[src/rtl/ball_physics_engine.sv]
// Pong ball integrator: advances the ball once per accepted frame_tick, resolving
// wall bounces, paddle hits and scoring, with a timed pause at centre after a point.
module ball_physics_engine #(
  parameter int SCREEN_WIDTH       = 640,
  parameter int SCREEN_HEIGHT      = 480,
  parameter int BALL_SIZE          = 8,
  parameter int PADDLE_WIDTH       = 10,
  parameter int HALF_PADDLE_HEIGHT = 50,
  parameter int LEFT_PADDLE_X      = 20,
  parameter int RIGHT_PADDLE_X     = 610,
  parameter int INIT_VX            = 3,
  parameter int INIT_VY            = 2,
  parameter int SCORE_PAUSE_FRAMES = 60
) (
  input  logic        clk,
  input  logic        rst,
  input  logic        frame_tick,
  input  logic        serve,
  input  logic [31:0] left_paddle_position,
  input  logic [31:0] right_paddle_position,
  output logic [31:0] ball_position,
  output logic [15:0] ball_velocity,
  output logic        update_valid,
  output logic        event_did_happen,
  output logic [1:0]  player_did_score
);

  localparam logic [15:0] CENTER_X     = 16'((SCREEN_WIDTH - BALL_SIZE) / 2);
  localparam logic [15:0] CENTER_Y     = 16'((SCREEN_HEIGHT - BALL_SIZE) / 2);
  localparam logic [15:0] FLOOR_Y      = 16'(SCREEN_HEIGHT - BALL_SIZE);
  localparam logic [15:0] LEFT_REST_X  = 16'(LEFT_PADDLE_X + PADDLE_WIDTH);
  localparam logic [15:0] RIGHT_REST_X = 16'(RIGHT_PADDLE_X - BALL_SIZE);
  localparam logic [7:0]  SERVE_VX     = 8'(INIT_VX);
  localparam logic [7:0]  SERVE_VY     = 8'(INIT_VY);

  localparam logic signed [17:0] Y_LIMIT    = 18'(SCREEN_HEIGHT - BALL_SIZE);
  localparam logic signed [17:0] X_LIMIT    = 18'(SCREEN_WIDTH - BALL_SIZE);
  localparam logic signed [17:0] LEFT_FACE  = 18'(LEFT_PADDLE_X + PADDLE_WIDTH);
  localparam logic signed [17:0] RIGHT_FACE = 18'(RIGHT_PADDLE_X);
  localparam logic signed [17:0] BALL_SPAN  = 18'(BALL_SIZE);
  localparam logic signed [17:0] BALL_LAST  = 18'(BALL_SIZE - 1);
  localparam logic signed [17:0] HALF       = 18'(HALF_PADDLE_HEIGHT);
  localparam logic signed [17:0] ZERO       = 18'sd0;

  localparam int PW = (SCORE_PAUSE_FRAMES > 1) ? $clog2(SCORE_PAUSE_FRAMES) : 1;
  localparam logic [PW-1:0] PAUSE_LAST = PW'(SCORE_PAUSE_FRAMES - 1);

  typedef enum logic [2:0] {
    IDLE,
    RUN,
    STEP,
    RESOLVE,
    PAUSE
  } state_t;

  state_t        state;
  logic [PW-1:0] pause_count;

  logic signed [7:0]  vx;
  logic signed [7:0]  vy;
  logic [7:0]         vx_mag;
  logic [7:0]         vy_mag;
  logic signed [17:0] x_cur;
  logic signed [17:0] nx;
  logic signed [17:0] ny;
  logic signed [17:0] left_py;
  logic signed [17:0] right_py;
  logic               left_overlap;
  logic               right_overlap;
  logic               left_hit;
  logic               right_hit;

  logic [15:0] next_x;
  logic [15:0] next_y;
  logic [7:0]  next_vx;
  logic [7:0]  next_vy;
  logic        next_event;
  logic [1:0]  next_score;
  logic        wall_bounce;

  // Paddle x coordinates are fixed by parameters; the x fields are informational only.
  logic unused_paddle_x;
  assign unused_paddle_x = ^{left_paddle_position[31:16], right_paddle_position[31:16]};

  assign vx       = ball_velocity[15:8];
  assign vy       = ball_velocity[7:0];
  assign vx_mag   = vx[7] ? (~ball_velocity[15:8] + 8'd1) : ball_velocity[15:8];
  assign vy_mag   = vy[7] ? (~ball_velocity[7:0] + 8'd1) : ball_velocity[7:0];
  assign x_cur    = {2'b00, ball_position[31:16]};
  assign nx       = x_cur + {{10{vx[7]}}, ball_velocity[15:8]};
  assign ny       = {2'b00, ball_position[15:0]} + {{10{vy[7]}}, ball_velocity[7:0]};
  assign left_py  = {2'b00, left_paddle_position[15:0]};
  assign right_py = {2'b00, right_paddle_position[15:0]};

  // Signed so that a paddle centred near y=0 still yields a sensible lower bound.
  assign left_overlap  = (ny <= left_py + HALF) && (ny + BALL_LAST >= left_py - HALF);
  assign right_overlap = (ny <= right_py + HALF) && (ny + BALL_LAST >= right_py - HALF);

  assign left_hit  = vx[7] && (x_cur >= LEFT_FACE) && (nx < LEFT_FACE) && left_overlap;
  assign right_hit = !vx[7] && (vx != 8'sd0) && (x_cur + BALL_SPAN <= RIGHT_FACE)
                     && (nx + BALL_SPAN > RIGHT_FACE) && right_overlap;

  always_comb begin
    next_x      = nx[15:0];
    next_y      = ny[15:0];
    next_vx     = ball_velocity[15:8];
    next_vy     = ball_velocity[7:0];
    next_score  = 2'b00;
    wall_bounce = 1'b0;

    if (ny <= ZERO) begin
      next_y      = 16'd0;
      next_vy     = vy_mag;
      wall_bounce = 1'b1;
    end else if (ny >= Y_LIMIT) begin
      next_y      = FLOOR_Y;
      next_vy     = ~vy_mag + 8'd1;
      wall_bounce = 1'b1;
    end

    if (left_hit) begin
      next_x  = LEFT_REST_X;
      next_vx = vx_mag;
    end else if (right_hit) begin
      next_x  = RIGHT_REST_X;
      next_vx = ~vx_mag + 8'd1;
    end else if (nx <= ZERO) begin
      next_score = 2'b10;
    end else if (nx >= X_LIMIT) begin
      next_score = 2'b01;
    end

    // A point re-serves from centre toward the player who just lost it.
    if (next_score != 2'b00) begin
      next_x  = CENTER_X;
      next_y  = CENTER_Y;
      next_vy = SERVE_VY;
      next_vx = next_score[0] ? SERVE_VX : (~SERVE_VX + 8'd1);
    end

    next_event = wall_bounce | left_hit | right_hit | (next_score != 2'b00);
  end

  always_ff @(posedge clk or posedge rst) begin
    if (rst) begin
      state            <= IDLE;
      pause_count      <= '0;
      ball_position    <= {CENTER_X, CENTER_Y};
      ball_velocity    <= {SERVE_VX, SERVE_VY};
      update_valid     <= 1'b0;
      event_did_happen <= 1'b0;
      player_did_score <= 2'b00;
    end else begin
      update_valid     <= 1'b0;
      event_did_happen <= 1'b0;
      player_did_score <= 2'b00;

      case (state)
        IDLE: begin
          if (serve) state <= RUN;
        end
        RUN: begin
          if (frame_tick) state <= STEP;
        end
        STEP: begin
          ball_position    <= {next_x, next_y};
          ball_velocity    <= {next_vx, next_vy};
          update_valid     <= 1'b1;
          event_did_happen <= next_event;
          player_did_score <= next_score;
          state            <= RESOLVE;
        end
        RESOLVE: begin
          pause_count <= '0;
          state       <= (player_did_score != 2'b00) ? PAUSE : RUN;
        end
        PAUSE: begin
          if (frame_tick) begin
            if (pause_count == PAUSE_LAST) begin
              pause_count <= '0;
              state       <= RUN;
            end else begin
              pause_count <= pause_count + 1'b1;
            end
          end
        end
        default: state <= IDLE;
      endcase
    end
  end

endmodule
[config.mk]
export PLATFORM = ihp-sg13g2
export DESIGN_NAME = ball_physics_engine
export DESIGN_NICKNAME = d
export VERILOG_FILES = /design/src/rtl/ball_physics_engine.sv
export SDC_FILE = /design/constraint.sdc
export NUM_CORES = 1
export LEC_CHECK = 0
export ABC_AREA = 1
export BUFFER_PORTS_ARGS = -buffer_cell sg13g2_buf_4
export CAP_MARGIN = 25
export CORE_MARGIN = 17
export CORE_UTILIZATION = 55
export DETAILED_ROUTE_END_ITERATION = 10
export HOLD_SLACK_MARGIN = 0.1
export PLACE_DENSITY_LB_ADDON = 0.05
export SLEW_MARGIN = 15
export SYNTH_ARGS = -nofsm -noshare
export SYNTH_HDL_FRONTEND = slang
export SYNTH_SLANG_ARGS = --single-unit
[constraint.sdc]
create_clock -name clk -period 3.97 [get_ports clk]
set_input_delay 0.794 -clock clk [delete_from_list [all_inputs] [get_ports clk]]
set_output_delay 0.794 -clock clk [all_outputs]
set_load 0.01 [all_outputs]
* Word-level counts from Yosys, hierarchy flattened
Index checks and enable logic that the tools add are counted.
W data, S select, Z words.
** Storage, ports and cells
- Bits in registers :: 61
- Word-level logic and storage cells :: 104
- Output and inout bits :: 52
- Bits of input ports :: 68
** Operators by class
- Bitwise gates (word level) :: 7
- Equality and inequality tests :: 9
- Magnitude comparators :: 12
- Muxes and demuxes :: 33
- $add $sub $neg :: 14
- Reductions and logical operators :: 21
** Operator list (count)
- $mux W16 :: 6
- $mux W8 :: 9
- $add A17 B8 Y18 :: 2
- $ge A18 B17 Y1 :: 2
- $le A18 B1 Y1 const B :: 2
- $le A18 B18 Y1 :: 2
- $add A16 B6 Y17 const B :: 2
- $sub A16 B6 Y17 const B :: 2
- $add A8 B1 Y8 const B :: 4
- $not A8 Y8 :: 4
- $add A18 B4 Y18 const B :: 1
- $add A18 B5 Y18 const B :: 1
- $ge A18 B10 Y1 const B :: 1
- $ge A18 B11 Y1 const B :: 1
- $gt A18 B11 Y1 const B :: 1
- $lt A18 B6 Y1 const B :: 1
- $add A16 B4 Y17 const B :: 1
- $le A17 B10 Y1 const B :: 1
- $ge A16 B5 Y1 const B :: 1
- $mux W3 :: 5
- $pmux W3 S5 :: 1
- $mux W6 :: 2
- $pmux W6 S2 :: 1
- $logic_and A1 B1 Y1 :: 9
- other kinds (16) :: 34

* Longest topological paths before layout
Gate-level depths: netlist (run 1).
- Depth after elaboration :: 10
- Gate-level depth with buffers :: 35
- Gate-level depth less buffers :: 34

* Worst setup path after synthesis (run 1)
OpenSTA, ideal clock, no wires.
- Kind :: input to register
- Start :: input left_paddle_position[2]
- End :: register ball_velocity[7]
- Data required time :: 3.843 ns
- Stages :: 27
- Data arrival time :: 2.791 ns
- Path slack :: 1.052 ns
- Library setup time :: 0.127 ns
- Buffers on the path :: 2
- Cell sequence :: nand2_2 > nor2_2 > nor2_1 > nand2b_2 > nand3_1 > nand2b_1 > nor2_2 > and2_1 > buf_2 > nand3_1 > xnor2_1 > nand2_1 > nand2_1 > nor2_1 > nand2_1 > nor2b_2 > nand2b_1 > nand3_1 > a21oi_1 > nor2_1 > nand2_2 > nand2b_2 > nand2_2 > nor2_2 > buf_8 > nand3_1 > o21ai_1
** On the way
- Cells in the longest elaborated chain, start to end :: 8
- Elaborated cells on any way between the ends :: 11
- Classes of those cells :: 2 x add/sub; 2 x order compare; 2 x mux; 5 x reduce/logical
** Ends and longest elaborated chain
- start, declared :: line 19 : input logic [31:0] left_paddle_position,
- $add A16 B6 Y17 or $sub A16 B6 Y17 (tied branches) :: line 96 : assign left_overlap = (ny <= left_py + HALF) && (ny + BALL_LAST >= left_py - HALF);
- $le A18 B18 Y1 or $ge A18 B17 Y1 (tied branches) :: line 96
- $logic_and A1 B1 Y1 * :: line 96
- $logic_and A1 B1 Y1 * :: line 99 : assign left_hit = vx[7] && (x_cur >= LEFT_FACE) && (nx < LEFT_FACE) && left_overlap;
- $mux W2 * :: line 121 : if (left_hit) begin
- $reduce_bool A2 Y1 * :: line 134 : if (next_score != 2'b00) begin
- $reduce_bool A3 Y1 (no line)
- $reduce_and A2 Y1 (no line)
- end signal, assigned :: line 149 : ball_velocity <= {SERVE_VX, SERVE_VY};
- end signal, assigned :: line 167 : ball_velocity <= {next_vx, next_vy};
- end, declared :: line 22 : output logic [15:0] ball_velocity,
Mark *: on every way between the ends. The rest lies on a longest branch, timed or not.
A chain may end at the register's enable or synchronous reset.

* Final worst setup path (run 1)
- Start :: input left_paddle_position[2]
- End :: register ball_position[1]
** On the way
- Cells in the longest elaborated chain, start to end :: 7
- Elaborated cells on any way between the ends :: 9
- Classes of those cells :: 2 x add/sub; 2 x order compare; 2 x mux; 3 x reduce/logical
** Ends and longest elaborated chain
- $add A16 B6 Y17 or $sub A16 B6 Y17 (tied branches) :: line 96
- $le A18 B18 Y1 or $ge A18 B17 Y1 (tied branches) :: line 96
- $logic_and A1 B1 Y1 * :: line 96
- $logic_and A1 B1 Y1 * :: line 99
- $mux W2 * :: line 121
- $reduce_bool A2 Y1 * :: line 134
- $mux W16 * :: line 134
- end signal, assigned :: line 148 : ball_position <= {CENTER_X, CENTER_Y};
- end signal, assigned :: line 166 : ball_position <= {next_x, next_y};
- end, declared :: line 21 : output logic [31:0] ball_position,
Marks and branches as above.

==> results of run 1 <==
-- path summary, 6_finish.rpt --
path / to / slack (ps) / depth (start not counted)
setup / recovery: ball_position[1] / 610 / 27
hold / removal: pause_count[4] / 310 / 2
hold reg to reg: pause_count[4] / 310 / 2
min in group asynchronous: ball_position[5] / 820 / 2
max in group asynchronous: ball_velocity[13] / 2240 / 6
setup reg to reg: ball_position[1] / 890 / 25
-- power groups by stage --
stage	clock, mW	sequential [mW]	combinational [mW]
2_1_floorplan	0	0.986	1.87
3_3_place_gp	0	0.997	2.37
3_5_place_dp	0	1.00	2.44
4_1_cts	0.196	0.994	2.45
5_1_grt	0.211	1.01	2.78
6_report	0.190	0.993	2.46
-- worst max-delay path, cell delays in order --
cell      delay (ps)
buf_4             70
nand2_2           80
nor2_2            90
nor2_1            80
nand2b_2          50
nand3_1          140
nand2b_1         150
nor2_2            70
and2_1           130
nand3_1          140
xnor2_1          140
nand2_1           40
nand2_1           70
nor2_1           100
nand2_1           70
nor2b_2           70
nand2b_1          60
nand3_1           50
a21oi_1           80
nor2_1           110
nand2_2          150
nand2b_2         110
nand2_2          100
nor2_2           120
buf_1            200
nand3_1          110
o21ai_1           60
-- placed cells by master, fill, tap and decap left out, drive strengths merged --
master | Yosys | layout
xor2 | 5 | 5
buf | 32 | 104
nand2b | 29 | 29
a21oi | 58 | 58
mux2 | 1 | 1
nand3 | 54 | 54
or2 | 1 | 1
o21ai | 52 | 52
a221oi | 1 | 1
nand4 | 9 | 9
nor2b | 15 | 15
a22oi | 5 | 5
and3 | 1 | 1
a21o | 2 | 2
dfrbpq | 47 | 47
nand3b | 1 | 1
nor2 | 119 | 119
tielo | 1 | 14
inv | 122 | 123
xnor2 | 71 | 71
nand2 | 215 | 215
nor3 | 15 | 15
nor4 | 7 | 7
and2 | 6 | 6
-- metal layers --
metal   routed length (µm)  part of all wire, %
Metal4                 512                  2.7
Metal3                8260                   43
Metal2               10300                   54
Metal5                  32                 0.17
-- per-stage QoR --
stage / setup WS [ps] / power (mW) / utilization, % / area, µm² / std cells
6_report: 615 / 3.65 / 63.3 / 10600 / 955
5_1_grt: 292 / 4.00 / 63.3 / 10600 / 955
4_1_cts: 638 / 3.64 / 63.3 / 10600 / 955
3_5_place_dp: 409 / 3.44 / 62.4 / 10500 / 945
3_3_place_gp: 502 / 3.37 / 62.4 / 10500 / 945
2_1_floorplan: 1050 / 2.86 / - / 9560 / 882
-- logic make-up after synthesis --
| kind of cell | synth area share [%] |
|---|---|
| buf+inv | 10.4 |
| other cells | 0.0767 |
| simple gates | 41.7 |
| mux | 0.192 |
| xor+xnor | 11.7 |
| compound gates | 11.6 |
| flops | 24.3 |
-- layout make-up --
class	count	share of cell area [%]
Clock buffer	9	1.23
Clock inverter	1	0.0513
Inverter	122	6.50
Multi-Input combinational cell	667	58.1
Sequential cell	47	21.7
Tie cell	14	0.957
Timing Repair Buffer	95	11.5
-- sequential cells by signal, indices dropped and copies added, names as in the netlist --
register / count
ball_position: 19
ball_velocity: 15
event_did_happen: 1
pause_count: 6
player_did_score: 2
state: 3
update_valid: 1
==> impl_metrics.json, run 1 <==
{
  "arrival_ps": 3450,
  "grtUsagemetal2_pct": 24.7,
  "route.detailed.vias_per_inst": 5.68,
  "netlist_instances": 869,
  "multi_input_area_um2": 6170,
  "use_metal4_pct": 0,
  "drv_fanout": 0,
  "syn2layout_area_growth_pct": 12.2,
  "crit_start": "left_paddle_position[2]",
  "ys.flop_type": "dfrbpq_1",
  "synth.ff_latch_count": 47,
  "htreeDepth": 3,
  "grt_usage_pct": 9.65,
  "n_fill_cell": 989,
  "coreArea_um2": 16800,
  "ir_drop_v": 0.0158,
  "fin_tns_setup_ps": 0,
  "grt_pass1_wl_mm": 31.3,
  "p_per_area_nw_per_um2": 343,
  "drc": 0,
  "io_pins": 120,
  "synth_area_leaders": "dfrbpq_1 (24%), nand2_1 (13%), xnor2_1 (11%), nor2_1 (8.1%), inv_1 (6.3%)",
  "p_sw_share_pct": 48.5,
  "hold_violations": 0,
  "start_util_pct": 56.4,
  "die_x_um": 165,
  "period_share_pct": 84.5,
  "diodes": 0,
  "cts_hold_buf": 0,
  "syn-cell-area_um2": 9460,
  "dieArea_um2": 27300,
  "ant_nets": 0,
  "overflow": 0,
  "cts.repair.resized": 0,
  "worst-setup-path-type": "in -> reg",
  "drtIter0Drc": 269,
  "clock-root-buffer": "buf_4",
  "max_cap_viol_count": 0,
  "pwr-share-seq_pct": 27.2,
  "power.switching_mw": 1.77,
  "status": "finished, final reports clean",
  "setup-violations-final": 0,
  "wl_per_cell_um": 20.0,
  "cp_data_required_time_ps": 4060,
  "cts_sinks": 47,
  "syn_avg_cell_area_um2": 10.9,
  "synth_common_cells": "nand2_1 (176), inv_1 (110), nor2_1 (106), xnor2_1 (71), a21oi_1 (57)",
  "drv_slew": 0,
  "worst_setup_path_start_kind": "input port",
  "die_h_um": 165,
  "relSlewSlack_pct": 87.1,
  "fin_crit_ps": 3360,
  "ys.warnings.count": 1,
  "synth_top_area_share_pct": 24.3,
  "grt_max_degree": 9,
  "finalWeightedCongestion": 0.517,
  "cp-end-kind": "register",
  "layout.nets": 1024,
  "synth.distinct_cells": 35,
  "internal_power_mw": 1.88,
  "dp_hpwl_mm": 16.0,
  "top_usage_layer": "Metal2",
  "numCtsBuffers": 9,
  "drtPass1Iterations": 5,
  "min_from": "pause_count[4]",
  "antenna_found_initial": 0,
  "rsz0062_at_grt": "false",
  "grt_use_metal3_pct": 15.0,
  "p_comb_share_pct": 67.6,
  "drive_above_1_share_pct": 16.2,
  "worstMarginPinSlew_ps": 324,
  "regArea_um2": 2300,
  "routed_wl_mm": 19.1,
  "numPortBuffers": 73,
  "clock.fmax_mhz": 298,
  "finalClockSkew_ps": 8.75,
  "ys_seq_area_share_pct": 24.3,
  "first_global_vias": 5407,
  "tap_cells": 0,
  "clock_latency_ps": 240,
  "crit_path_max_fanout": 8,
  "cts_tree": "built",
  "hp-class": "reg -> reg",
  "cts_max_path_buffers": 2,
  "power_frac_clock_pct": 5.2,
  "holdWs_ps": 312,
  "cts.clk_slew.worst_paths_ps": 50,
  "synth.most_common_cell": "nand2_1",
  "vias": 5421,
  "power_leakage_nw": 428,
  "synth_top_cell_by_area": "dfrbpq_1",
  "r2r-start": "ball_velocity[9]",
  "postCtsSetupBuffers": 0,
  "num_rows": 34
}
(Power assumes the default switching activity.)
==> run 2, diff against run 1 <==
- CORE_UTILIZATION: 55 -> 52
- clock period: 3.97 -> 3 ns (I/O delays scaled with it)
==> run 2 against run 1 <==
Net effect:
- routed wire length grew 1.2%
- die area grew 4.6%
- via count grew 2.3%
- critical endpoint is now ball_velocity[9]
- combinational power grew 42%
- largest cell class unchanged
- first-iteration DRC count grew 1.1%
- sequential cell count is the same
- global-route usage shrank 0.51 points
- worst hold slack lost 2.2 ps
- clock power grew 36%
- largest power group unchanged
==> impl_metrics.json, run 2 (synthesis gave the netlist of run 1 again) <==
{
  "status": "finished, final reports clean",
  "power_frac_clock_pct": 5.1,
  "max_cap_viol_count": 0,
  "setup-violations-final": 0,
  "grt_pass1_wl_mm": 31.2,
  "p_per_area_nw_per_um2": 463,
  "worst-setup-path-type": "in -> reg",
  "pwr-share-seq_pct": 26.3,
  "cp-end-kind": "register",
  "htreeDepth": 3,
  "syn2layout_area_growth_pct": 15.9,
  "io_pins": 120,
  "relSlewSlack_pct": 88.4,
  "dieArea_um2": 28500,
  "drtPass1Iterations": 4,
  "worst_setup_path_start_kind": "input port",
  "ir_drop_v": 0.0200,
  "crit_path_max_fanout": 7,
  "arrival_ps": 2830,
  "period_share_pct": 90.3,
  "layout_common_cells": "nand2_1 (174), inv_1 (110), nor2_1 (103)",
  "layout.nets": 1063,
  "reg2reg_depth": 33,
  "slowest_stage": "xnor2_1",
  "finalClockSkew_ps": 8.19,
  "diodes": 0,
  "cts_max_path_buffers": 2,
  "total_power_mw": 5.08,
  "dp_hpwl_mm": 15.8,
  "vias": 5543,
  "top_register": "ball_position",
  "drive_above_1_share_pct": 17.5,
  "wl_per_cell_um": 19.4,
  "ant_nets": 0,
  "p_comb_share_pct": 68.7,
  "ff2ff_setup_slack_ps": 330,
  "path_buf_inv": 2,
  "top_regs": "ball_position: 19 flops, ball_velocity: 15 flops, pause_count: 6 flops",
  "route.detailed.vias_per_inst": 5.58,
  "internal_power_mw": 2.64,
  "cts.clk_slew.worst_paths_ps": 50,
  "largest_reg_flops": 19,
  "grt_usage_pct": 9.14,
  "power_leakage_nw": 475,
  "worstMarginPinSlew_ps": 290,
  "antenna_found_initial": 0,
  "r2r-end": "ball_position[1]",
  "grt_max_degree": 9,
  "cp_data_required_time_ps": 3120,
  "numCtsBuffers": 9,
  "clock_latency_ps": 240,
  "r2r-start": "ball_position[1]",
  "numPortBuffers": 73,
  "first_global_vias": 5441,
  "min_from": "pause_count[4]",
  "drv_fanout": 0,
  "clock-root-buffer": "buf_4",
  "clock.fmax_mhz": 369,
  "drv_slew": 0,
  "cpPeakStageDelay_ps": 140,
  "power.switching_mw": 2.43,
  "routed_wl_mm": 19.3,
  "cts_sinks": 47,
  "cts_tree": "built",
  "die_h_um": 169,
  "overflow": 0,
  "hold_violations": 0,
  "tap_cells": 0,
  "whs_path_depth": 2,
  "stdcell_count": 994,
  "coreArea_um2": 17800,
  "p_sw_share_pct": 47.9,
  "start_util_pct": 53.2,
  "min_to": "pause_count[4]",
  "drc": 0,
  "hp-class": "reg -> reg",
  "finalWeightedCongestion": 0.495,
  "layout_commonest_cell": "nand2_1",
  "die_x_um": 169,
  "fin_crit_ps": 2710,
  "drtIter0Drc": 272,
  "path_common_cell": "nand2_1",
  "fin_tns_setup_ps": 0,
  "num_rows": 35,
  "dp.cells": 968,
  "cp_top_family": "simple AND/OR/NAND/NOR gates"
}
run 2: changes by cell type in the layout (fill, tap and decap cells not counted), moves of 3 or more:
cell,delta
buf_2,+6
buf_4,+3
nor2_2,+3
nor2_1,-3
buf_1,+30
run 2: worst min-delay path, stage by stage, from the launching register on:
cell	delay [ps]
dfrbpq_1	190
a21oi_1	50
nor2_1	40
run 2: worst max-delay path by stage:
stage	startpoint	end	slack [ps]	depth (start not counted)
6_report	left_paddle_position[2]	ball_velocity[9]	290	29
4_1_cts	ball_velocity[9]	ball_velocity[12]	130	24
3_3_place_gp	right_paddle_position[1]	ball_position[1]	40	26
3_5_place_dp	right_paddle_position[1]	ball_velocity[10]	-30	25
5_1_grt	left_paddle_position[2]	ball_velocity[9]	-20	29
2_1_floorplan	left_paddle_position[2]	ball_velocity[7]	280	27
run 2: power by group through the flow:
stage               registers, mW  clock network (mW)  logic [mW]
finish                       1.33               0.259        3.49
global route                 1.36               0.291        3.93
CTS                          1.33               0.266        3.35
detailed placement           1.34                   0        3.33
global placement             1.34                   0        3.27
floorplan                    1.30                   0        2.47
run 2: timing repair:
item,4_1_cts,5_1_grt
setup buffers,0,16
endpoints found under the setup margin,0,35
hold buffers,0,0
gates resized for setup,0,16
run 2: layout make-up:
| class | count | area, µm² |
|---|---|---|
| Inverter | 122 | 691 |
| Tie cell | 14 | 102 |
| Timing Repair Buffer | 134 | 1530 |
| Multi-Input combinational cell | 667 | 6190 |
| Clock inverter | 1 | 5.44 |
| Clock buffer | 9 | 131 |
| Fill cell | 1036 | 6820 |
| Sequential cell | 47 | 2310 |
run 2: stage by stage:
step | instance area (µm²) | hold WS (ps) | util (%) | setup WS [ps]
2_1_floorplan | 9560 | 276 | - | 276
3_3_place_gp | 10600 | 292 | 59.9 | 43.1
3_5_place_dp | 10600 | 295 | 59.9 | -31.4
4_1_cts | 10800 | 308 | 60.7 | 133
5_1_grt | 11000 | 320 | 61.7 | -20.8
6_report | 11000 | 310 | 61.7 | 290
run 2: layer usage:
| layer | vias up | track usage [%] | share of wire (%) | routed length, µm |
|---|---|---|---|---|
| Metal5 | - | 0 | 0 | 0 |
| Metal4 | 0 | 0 | 2.7 | 519 |
| Metal3 | 110 | 14.9 | 45 | 8600 |
| Metal2 | 2446 | 22.5 | 53 | 10200 |
| Metal1 | 2987 | - | - | - |
==> run 3, diff against run 2 <==
- BUFFER_PORTS_ARGS: -buffer_cell sg13g2_buf_4 -> -buffer_cell sg13g2_buf_2
==> run 3 against run 2 <==
Net effect:
- global-route usage increased by 0.17 points
- highest routed layer unchanged
- first-iteration DRC count rose by 18%
- worst setup slack worse by 44 ps
- worst hold slack lost 2.8 ps
- clock-buffer cell count unchanged
- combinational power decreased by 3%
- critical path depth fell by 2
- sequential share of layout area increased by 0.71 points
- maximum frequency is 1.6% lower
- clock skew is 1.4 ps higher
- final cell count is 0.30% lower
- design area decreased by 3.2%
==> impl_metrics.json, run 3 (synthesis gave the netlist of run 1 again) <==
{
  "r2r-end": "ball_position[7]",
  "power_frac_clock_pct": 5.2,
  "fin_crit_ps": 2750,
  "period_share_pct": 91.8,
  "worst_setup_path_start_kind": "register",
  "start_util_pct": 53.2,
  "num_rows": 35,
  "coreArea_um2": 17800,
  "layout.nets": 1060,
  "grt_max_degree": 9,
  "drive_above_1_share_pct": 18.5,
  "ir_drop_v": 0.0135,
  "relSlewSlack_pct": 84.4,
  "finalWeightedCongestion": 0.491,
  "r2r-start": "ball_position[16]",
  "cts_sinks": 47,
  "p_comb_share_pct": 68.4,
  "cts.clk_slew.worst_paths_ps": 50,
  "drtPass1Iterations": 4,
  "cts_tree": "built",
  "dp_hpwl_mm": 16.1,
  "numPortBuffers": 73,
  "slowest_stage": "dfrbpq_1",
  "die_h_um": 169,
  "power.switching_mw": 2.39,
  "vias": 5524,
  "hold_violations": 0,
  "crit_path_max_fanout": 8,
  "finalClockSkew_ps": 9.55,
  "internal_power_mw": 2.57,
  "ant_nets": 0,
  "pwr-share-seq_pct": 26.4,
  "fin_tns_setup_ps": 0,
  "cpPeakStageDelay_ps": 220,
  "clock-root-buffer": "buf_4",
  "die_x_um": 169,
  "largest_reg_flops": 19,
  "dieArea_um2": 28500,
  "diodes": 0,
  "layout_common_cells": "nand2_1 (171), inv_1 (111), nor2_1 (100)",
  "route.detailed.vias_per_inst": 5.57,
  "setup_ws_ps": 246,
  "routed_wl_mm": 19.2,
  "numCtsBuffers": 9,
  "layout_commonest_cell": "nand2_1",
  "drc": 0,
  "whs_path_depth": 2,
  "top_regs": "ball_position: 19 flops, ball_velocity: 15 flops, pause_count: 6 flops",
  "cp-end-kind": "register",
  "use_metal4_pct": 0,
  "drtIter0Drc": 320,
  "grt_pass1_wl_mm": 32.1,
  "tap_cells": 0,
  "finalInstanceArea_um2": 10600,
  "min_to": "pause_count[4]",
  "setup-violations-final": 0,
  "overflow": 0,
  "route.layer.metal2.wl_mm": 10.1,
  "first_global_vias": 5624,
  "antenna_found_initial": 0,
  "worstMarginPinSlew_ps": 390,
  "dr_wl_metal3_mm": 8.54,
  "p_sw_share_pct": 48.2,
  "p_per_area_nw_per_um2": 467,
  "min_from": "pause_count[4]",
  "htreeDepth": 3,
  "status": "finished, final reports clean",
  "ff2ff_setup_slack_ps": 250,
  "pre_cts_ws_ps": -59.6,
  "io_pins": 120,
  "clock_latency_ps": 240,
  "path_common_cell": "nand2_1",
  "reg2reg_depth": 27,
  "power_leakage_nw": 480,
  "arrival_ps": 2850,
  "top_register": "ball_position",
  "grt_usage_pct": 9.31,
  "hp-class": "reg -> reg",
  "grtUsagemetal2_pct": 23.0,
  "top_usage_layer": "Metal2",
  "cts_hold_buf": 0,
  "syn2layout_area_growth_pct": 12.2,
  "worst-setup-path-type": "reg -> reg",
  "drv_fanout": 0,
  "metal4_length_um": 511,
  "cp_data_required_time_ps": 3100,
  "wl_per_cell_um": 19.4,
  "clock.fmax_mhz": 363,
  "max_cap_viol_count": 0,
  "grt_use_metal3_pct": 15.1,
  "drv_slew": 0,
  "place_area_um2": 10300,
  "cts_max_path_buffers": 2
}
[run 3: cell types whose count changed in the layout (fill, tap and decap cells not counted), moves of 3 or more]
cell and delta:
buf_2 +71, buf_4 -74, nand2_1 -3, nor2_1 -3, nand2_2 +3, nor2_2 +3
[run 3: per-layer routing]
metal / vias to the layer above / part of all wire [%]
Metal1: 2989 / -
Metal4: 0 / 2.7
Metal5: - / 0
Metal3: 124 / 44
Metal2: 2411 / 53
[run 3: timing repair]
action,in CTS,in global routing
gates resized for setup,0,22
setup buffers,0,12
setup endpoints to repair,0,32
[run 3: power groups by stage]
stage,sequential [mW],clock [mW],combinational [mW]
after floorplan,1.30,0,2.47
after global placement,1.31,0,3.17
after detailed placement,1.32,0,3.24
after CTS,1.31,0.263,3.26
after global routing,1.34,0.287,3.84
final,1.31,0.256,3.39
[run 3: layout make-up]
cell class | instances | area, µm²
clock buffers | 9 | 131
clock inverters | 1 | 5.44
fillers | 1094 | 7170
inverters | 122 | 689
multi-input cells | 667 | 6240
flip-flops and latches | 47 | 2310
tie cells | 14 | 102
repair buffers | 131 | 1140
[run 3: per-stage QoR]
stage               hold WS (ps)  total power [mW]  cells  utilization (%)
floorplan                    276              3.78    882                -
global placement             293              4.48    969             57.9
detailed placement           294              4.56    969             57.9
CTS                          309              4.83    979             58.7
global route                 323              5.47    991             59.7
finish                       307              4.96    991             59.7
[run 3: worst max path at each step]
| stage | start | end | slack (ps) |
|---|---|---|---|
| 6_report | ball_position[16] | ball_position[7] | 250 |
| 4_1_cts | ball_velocity[9] | ball_velocity[9] | 110 |
| 5_1_grt | ball_position[16] | ball_position[7] | -5 |
| 3_3_place_gp | right_paddle_position[1] | ball_velocity[10] | 30 |
| 2_1_floorplan | left_paddle_position[2] | ball_velocity[7] | 280 |
| 3_5_place_dp | left_paddle_position[1] | ball_velocity[9] | -60 |
[run 3: worst max-delay path: cells and delay by family, from the launching register on]
kind,cells,cell delay (ps)
simple gates,16,1360
xor+xnor,1,170
buf+inv,3,250
compound gates,7,630
flops,1,220
